$ cat src/rtl/writeback_regfile.sv
//------------------------------------------------------------------------------
// Module   : writeback_regfile
// Brief    : MEM/WB write-back select plus 32x32 MIPS register file with
//            same-cycle write-through bypass on the two ID read ports.
// Revision : 1.0 - initial release
//------------------------------------------------------------------------------
`default_nettype none

module writeback_regfile #(
    parameter int DATA_W = 32,
    parameter int ADDR_W = 5
) (
    input  logic              clk,
    input  logic              rst,
    input  logic              WB_in,
    input  logic              MemtoReg_in,
    input  logic [DATA_W-1:0] Read_data_in,
    input  logic [DATA_W-1:0] ALUresult_in,
    input  logic [ADDR_W-1:0] write_register_in,
    input  logic [ADDR_W-1:0] read_register1,
    input  logic [ADDR_W-1:0] read_register2,
    output logic [DATA_W-1:0] read_data1,
    output logic [DATA_W-1:0] read_data2,
    input  logic [ADDR_W-1:0] dbg_register,
    output logic [DATA_W-1:0] dbg_data,
    output logic [31:0]       writeback_count
);

    localparam int          c_NREGS = 2 ** ADDR_W;
    localparam [ADDR_W-1:0] c_ZERO  = '0;

    // Declaration initialisers give the zeroed power-up state before any reset.
    logic [DATA_W-1:0] r_regs [c_NREGS] = '{default: '0};
    logic [31:0]       r_wb_count       = '0;

    logic [DATA_W-1:0] w_wdata;
    logic              w_commit;

    assign w_wdata  = MemtoReg_in ? Read_data_in : ALUresult_in;
    assign w_commit = WB_in && (write_register_in != c_ZERO) && !rst;

    // Entry 0 is never written because w_commit excludes index 0.
    always_ff @(posedge clk) begin
        if (rst) begin
            for (int i = 0; i < c_NREGS; i++) begin
                r_regs[i] <= '0;
            end
            r_wb_count <= '0;
        end else if (w_commit) begin
            r_regs[write_register_in] <= w_wdata;
            r_wb_count                <= r_wb_count + 32'd1;
        end
    end

    function automatic logic [DATA_W-1:0] read_port(
        input logic [ADDR_W-1:0] idx,
        input logic              in_rst,
        input logic              commit,
        input logic [ADDR_W-1:0] waddr,
        input logic [DATA_W-1:0] wdata,
        input logic [DATA_W-1:0] stored
    );
        logic [DATA_W-1:0] val;
        val = stored;
        if (in_rst || idx == c_ZERO) begin
            val = '0;
        end else if (commit && idx == waddr) begin
            val = wdata;
        end
        return val;
    endfunction

    always_comb begin
        read_data1 = read_port(read_register1, rst, w_commit, write_register_in,
                               w_wdata, r_regs[read_register1]);
        read_data2 = read_port(read_register2, rst, w_commit, write_register_in,
                               w_wdata, r_regs[read_register2]);
    end

    // Debug port shows the raw array, so it lags a same-cycle commit by one edge.
    always_comb begin
        dbg_data = '0;
        if (dbg_register != c_ZERO) begin
            dbg_data = r_regs[dbg_register];
        end
    end

    assign writeback_count = r_wb_count;

endmodule

`default_nettype wire

$ cat config.mk
export PLATFORM = ihp-sg13g2
export DESIGN_NAME = writeback_regfile
export DESIGN_NICKNAME = d
export VERILOG_FILES = /design/src/rtl/writeback_regfile.sv
export SDC_FILE = /design/constraint.sdc
export NUM_CORES = 2
export LEC_CHECK = 0
export BUFFER_PORTS_ARGS = -buffer_cell sg13g2_buf_4
export CELL_PAD_IN_SITES_DETAIL_PLACEMENT = 0
export CELL_PAD_IN_SITES_GLOBAL_PLACEMENT = 1
export CORE_AREA = 20 20 529 532
export DETAILED_ROUTE_END_ITERATION = 8
export DIE_AREA = 0 0 549 552
export PLACE_DENSITY = 0.88
export SLEW_MARGIN = 20
export SYNTH_ARGS = -nofsm -noshare
export SYNTH_HDL_FRONTEND = slang
export SYNTH_SLANG_ARGS = --single-unit
$ cat constraint.sdc
create_clock -name clk -period 1.6 [get_ports clk]
set_input_delay 0.08 -clock clk [delete_from_list [all_inputs] [get_ports clk]]
set_output_delay 0.08 -clock clk [all_outputs]
set_load 0.05 [all_outputs]
* After elaboration in Yosys (flattened, before gate mapping)
Memories as Yosys holds them, arrays and structs flattened.
Cells that the tools add are included.
** Word-level totals
- Register bits :: 32
- RAM bits :: 1024
- Word-level logic and storage cells :: 31
- Memories kept :: 1
** Operators by class
- $add $sub $neg :: 1
- Equal/unequal tests :: 2
- Mux-type cells :: 14
- Reduce and logical (&&, ||, !) cells :: 12
** Memories
- r_regs :: depth 32, width 32, read ports 3, clocked after Yosys merged registers in 0, wr ports 32, line 33 : logic [DATA_W-1:0] r_regs [c_NREGS] = '{default: '0};
** Operator list (number)
- 2-to-1 mux 32 bit :: 7
- adder 32 x 1 -> 32 bit, second input constant :: 1
- OR reduction 32 bit :: 1
- equality test 5 bit :: 2
- zero test 5 bit :: 2
- nonzero test 5 bit :: 2
- 2-to-1 mux 1 bit :: 6
- 2-to-1 mux 5 bit :: 1
- logical AND 1 bit :: 4
- logical OR 1 bit :: 2
- zero test 1 bit :: 1

* Logic depth before layout (Yosys ltp)
- Depth after elaboration :: 8
- Mapped depth :: 13

* Least setup slack after synthesis
Ideal clock, no wire load.
- Kind :: input to output
- From :: input rst
- To :: output read_data1[14]
- Arrival :: 1.440 ns
- Data required time :: 1.520 ns
- Path slack :: 0.080 ns
- Cell stages on the path :: 10
- Path through :: buf_8 -> nand2b_1 -> buf_4 -> a21o_1 -> buf_8 -> nor3_1 -> buf_8 -> nor2_1 -> buf_2 -> a221oi_1
** On the way
- Longest elaborated chain between the ends :: 5
** Ends and longest elaborated chain
- start, declared :: line 14 : input logic rst,
- zero test 1 bit :: line 40 : assign w_commit = WB_in && (write_register_in != c_ZERO) && !rst;
- logical AND 1 bit :: line 40
- logical AND 1 bit :: line 67 : end else if (commit && idx == waddr) begin
- 2-to-1 mux 32 bit :: line 67
- 2-to-1 mux 32 bit * :: line 65 : if (in_rst || idx == c_ZERO) begin
- end, declared :: line 22 : output logic [DATA_W-1:0] read_data1,
Mark *: on every way between the ends. The rest lies on a longest branch, timed or not.

* Final worst setup path
- From :: input read_register2[0]
- To :: output read_data2[4]
** On the way
- Longest elaborated chain between the ends :: 4
** Ends and longest elaborated chain
- start, declared :: line 21 : input logic [ADDR_W-1:0] read_register2,
- parallel branches: the longest is 3 deep, another holds memory read (32 x 32 bit)
- 2-to-1 mux 32 bit * :: line 65
- end, declared :: line 23 : output logic [DATA_W-1:0] read_data2,
Every way passes the cells marked *.

==> metrics.md <==
| Metric | Value |
|---|---|
| Status | finished with violations |
| Failing checks | fanout limit, setup timing |
| Max-fanout violation count | 2 |
| Setup violations, final | 69 |
| Fin crit share | 123% |
| Clk root buf | buf_16 |
| Critical setup path kind | in2out |
| Worst Path Max Fanout | 6 |
| Remaining routing DRC violations | 0 |
| Synth-to-Final Area Change | 18.8% |
| # Max-Cap Violations | 0 |
| Sequential share of the synthesized area | 37.4% |
| XOR/XNOR Fraction of Synth Area | less than 1% |
| Main combinational cell family by area after synthesis | multiplexers |
| Max_slew headroom | between 70% and 80% |
| Crit-path cells | buf_4, nor2b_1, buf_2, buf_8, buf_2, a221oi_1, nor4_2, nand3_1, o21ai_1, buf_2, buf_8 |
| Post-DRT Antenna Nets | 0 |
| Initial core utilization | between 50% and 60% |
| Total Routing Usage GR | 17.8% |
| Crit path DAT | between 1500 and 2000 ps |
| Area contributors post-synth | dfrbpq_1 (37%), mux4_1 (15%), nand3b_1 (8.3%), o21ai_1 (8.0%), buf_1 (6.6%) |
| Actual transition at the worst max-transition pin | around 530 ps |
| CTS tree | done |
| Leak Pwr | roughly 7500 nW |
| Cell taking the most area after synthesis | dfrbpq_1 |
| Synth Register Bits | between 1000 and 1500 |
| Clock Tree Buf Depth | 4 |
| Worst hold path type | in2reg |
| Internal | between 50 and 60 mW |
| Syn_area_per_cell | between 15 and 20 um2 |
| Wire length per cell | 48.3 um |
| Ports | 216 |
| Die X | around 550 um |
| GRT overflow | 0 |
| Worst path slowest cell | o21ai_1 |
| TritonCTS Buffers | 177 |
| Synth cell types | 37 |
| Core Footprint | around 0.26 mm2 |
| Tap Cells | 0 |
| Commonest cells post-synth | buf_1 (1225), o21ai_1 (1182), dfrbpq_1 (1024) |
| Initial antenna violation count | 1 |
| H-tree depth | 5 |
| Critical Path Most Common Cell | buf_2 |
| Chip Height | between 500 and 600 um |
| Worst setup SP type | input port |
| Mapped Area | 0.134 mm2 |
| Layout cell share with drive strength beyond 1 | 22.3% |
| PD cells | roughly 430 mW/mm2 |
| Pre-Repair DR Iteration Count | 5 |
| First-pass GRT wire length | approximately 590000 um |
| I/O Buffers | 215 |
| Sw Ratio | between 10% and 20% |
| Vias in the first global route | ~64000 |
| Worst skew pair latency | roughly 440 ps |
| F_max | slightly above 500 MHz |
| VDD IR-drop max | about 19 mV |
| Min cycle time layout | slightly below 2000 ps |
| Critical path's largest stage delay | between 300 and 400 ps |
| Synth Flop Type | dfrbpq_1 |
| Vias/cell | 7.59 |
| Clock power frac | around 36% |
| Seq pwr share | between 50% and 60% |
| Pwr Total | roughly 68 mW |
| Cells after Synth | 7561 |
| Fin. max-slew vios | 0 |
| Worst setup EP type | primary output |
| Hold Vio Cnt, Final | 0 |
| FP Rows | 134 |
| Net switching power of the design | between 10 and 15 mW |
| Pin count of the biggest net entering global routing | 17 |
| Die footprint | 0.303 mm2 |
| Setup TNS | -9400 ps |
| RSZ-0062 raised after global routing | true |
| Setup ws final | -371 ps |
| Layout Nets | ~9100 |
| Combinational share of power | 12.1% |
| Skew final | roughly 8.9 ps |
| DRT Wirelength | 435000 um |
| Post-synth top area share | 37.4% |
| Fillers | about 12000 |
| GP Congestion | about 0.6 |
| Starting DRT DRC Count | ~7700 |
| Clock sink count | between 1000 and 1500 |
| Reg area | slightly above 0.05 mm2 |
| Simple-gate portion of the synthesized area | around 15% |
| Clock transition at path regs | about 30 ps |
| Vias | between 60000 and 70000 |
| Post-synthesis compound-gate area fraction | 13.2% |
| Multiplexer share of the synthesized area | 19.7% |
| Footprint of the multi-input gates | between 0.06 and 0.07 mm2 |
| DP Wirelength | around 340000 um |
| YS warnings | 1 |
| Cell with the most instances after synthesis | buf_1 |
| Required @ worst endpoint | around 1500 ps |
[area by class of cell]
type,instances,area share (%)
Antenna cell,1,0.00342
Clock buffer,177,5.04
Inverter,42,0.158
Multi-Input combinational cell,4593,41.2
Sequential cell,1024,32.1
Tie cell,1024,4.67
Timing Repair Buffer,2137,16.8
[state kept, by name, indices dropped and copies added (netlist names)]
name / flops
r_regs: 992
writeback_count: 32
[metal layers]
layer / wire, um / part of all wire (%) / track usage, %
Metal2: 177000 / 41 / 38.7
Metal3: 196000 / 45 / 29.1
Metal4: 54300 / 12 / 3.58
Metal5: 7160 / 1.6 / 0.768
[cell families after synthesis]
logic type	Yosys count
flip-flops	1024
AO/OA/AOI/OAI	1765
XOR/XNOR	42
other	1
AND/OR/NAND/NOR	1918
multiplexers	868
buffers and inverters	1943
[power groups by stage]
stage / clock network, mW / logic [mW] / registers, mW
floorplan: 0 / 4.89 / 35.2
global placement: 0 / 7.55 / 35.3
detailed placement: 0 / 7.61 / 35.3
CTS: 24.5 / 7.94 / 35.1
global route: 25.5 / 8.48 / 35.1
finish: 24.8 / 8.26 / 35.1
[path summary, 6_finish.rpt]
path | from | to | slack (ps) | depth (start not counted)
hold reg to reg | r_regs[22][21]$_SDFFCE_PN0P_ | r_regs[22][21]$_SDFFCE_PN0P_ | 310 | 2
setup reg to reg | writeback_count[12]$_SDFFE_PP0P_ | writeback_count[28]$_SDFFE_PP0P_ | 110 | 8
hold / removal | Read_data_in[15] | r_regs[2][15]$_SDFFCE_PN0P_ | 70 | 4
setup / recovery | read_register2[0] | read_data2[4] | -370 | 11
[repair_timing]
action                                  4_1_cts  5_1_grt
hold buffers                                 21        1
pin swaps                                   230      162
endpoints found under the setup margin       95      104
gates cloned                                  0        0
setup buffers                               142       61
resized for setup                           739      168
endpoints found under the hold margin        41        2
[layout by cell type (no fill, tap or decap), drive strengths merged, types with 43 or more instances in the layout]
master	count
mux4	533
a21o	58
dfrbpq	1024
buf	2292
nor2b	87
nand2b	279
nand2	250
nand3	43
nor2	165
tiehi	1024
and2	47
a221oi	230
nor3	56
a21oi	162
mux2	335
a22oi	133
o21ai	1182
nand3b	875
[worst max-delay path: cells and delay by family]
family	cells	cell delay [ps]
compound gates	2	470
buf+inv	6	800
simple gates	3	530
[stage by stage]
step | worst slack [ps] | instance area [um2] | hold WS, ps | utilization (%) | cells
2_1_floorplan | 80.5 | 141000 | 282 | - | 8584
3_3_place_gp | -601 | 146000 | 297 | 56.6 | 8615
3_5_place_dp | -706 | 146000 | 299 | 56.6 | 8617
4_1_cts | -598 | 158000 | 2.75 | 61.3 | 8945
5_1_grt | -649 | 159000 | 6.73 | 61.8 | 8997
6_report | -371 | 159000 | 68.6 | 61.8 | 8998
Power figures use the tool's default switching activity.
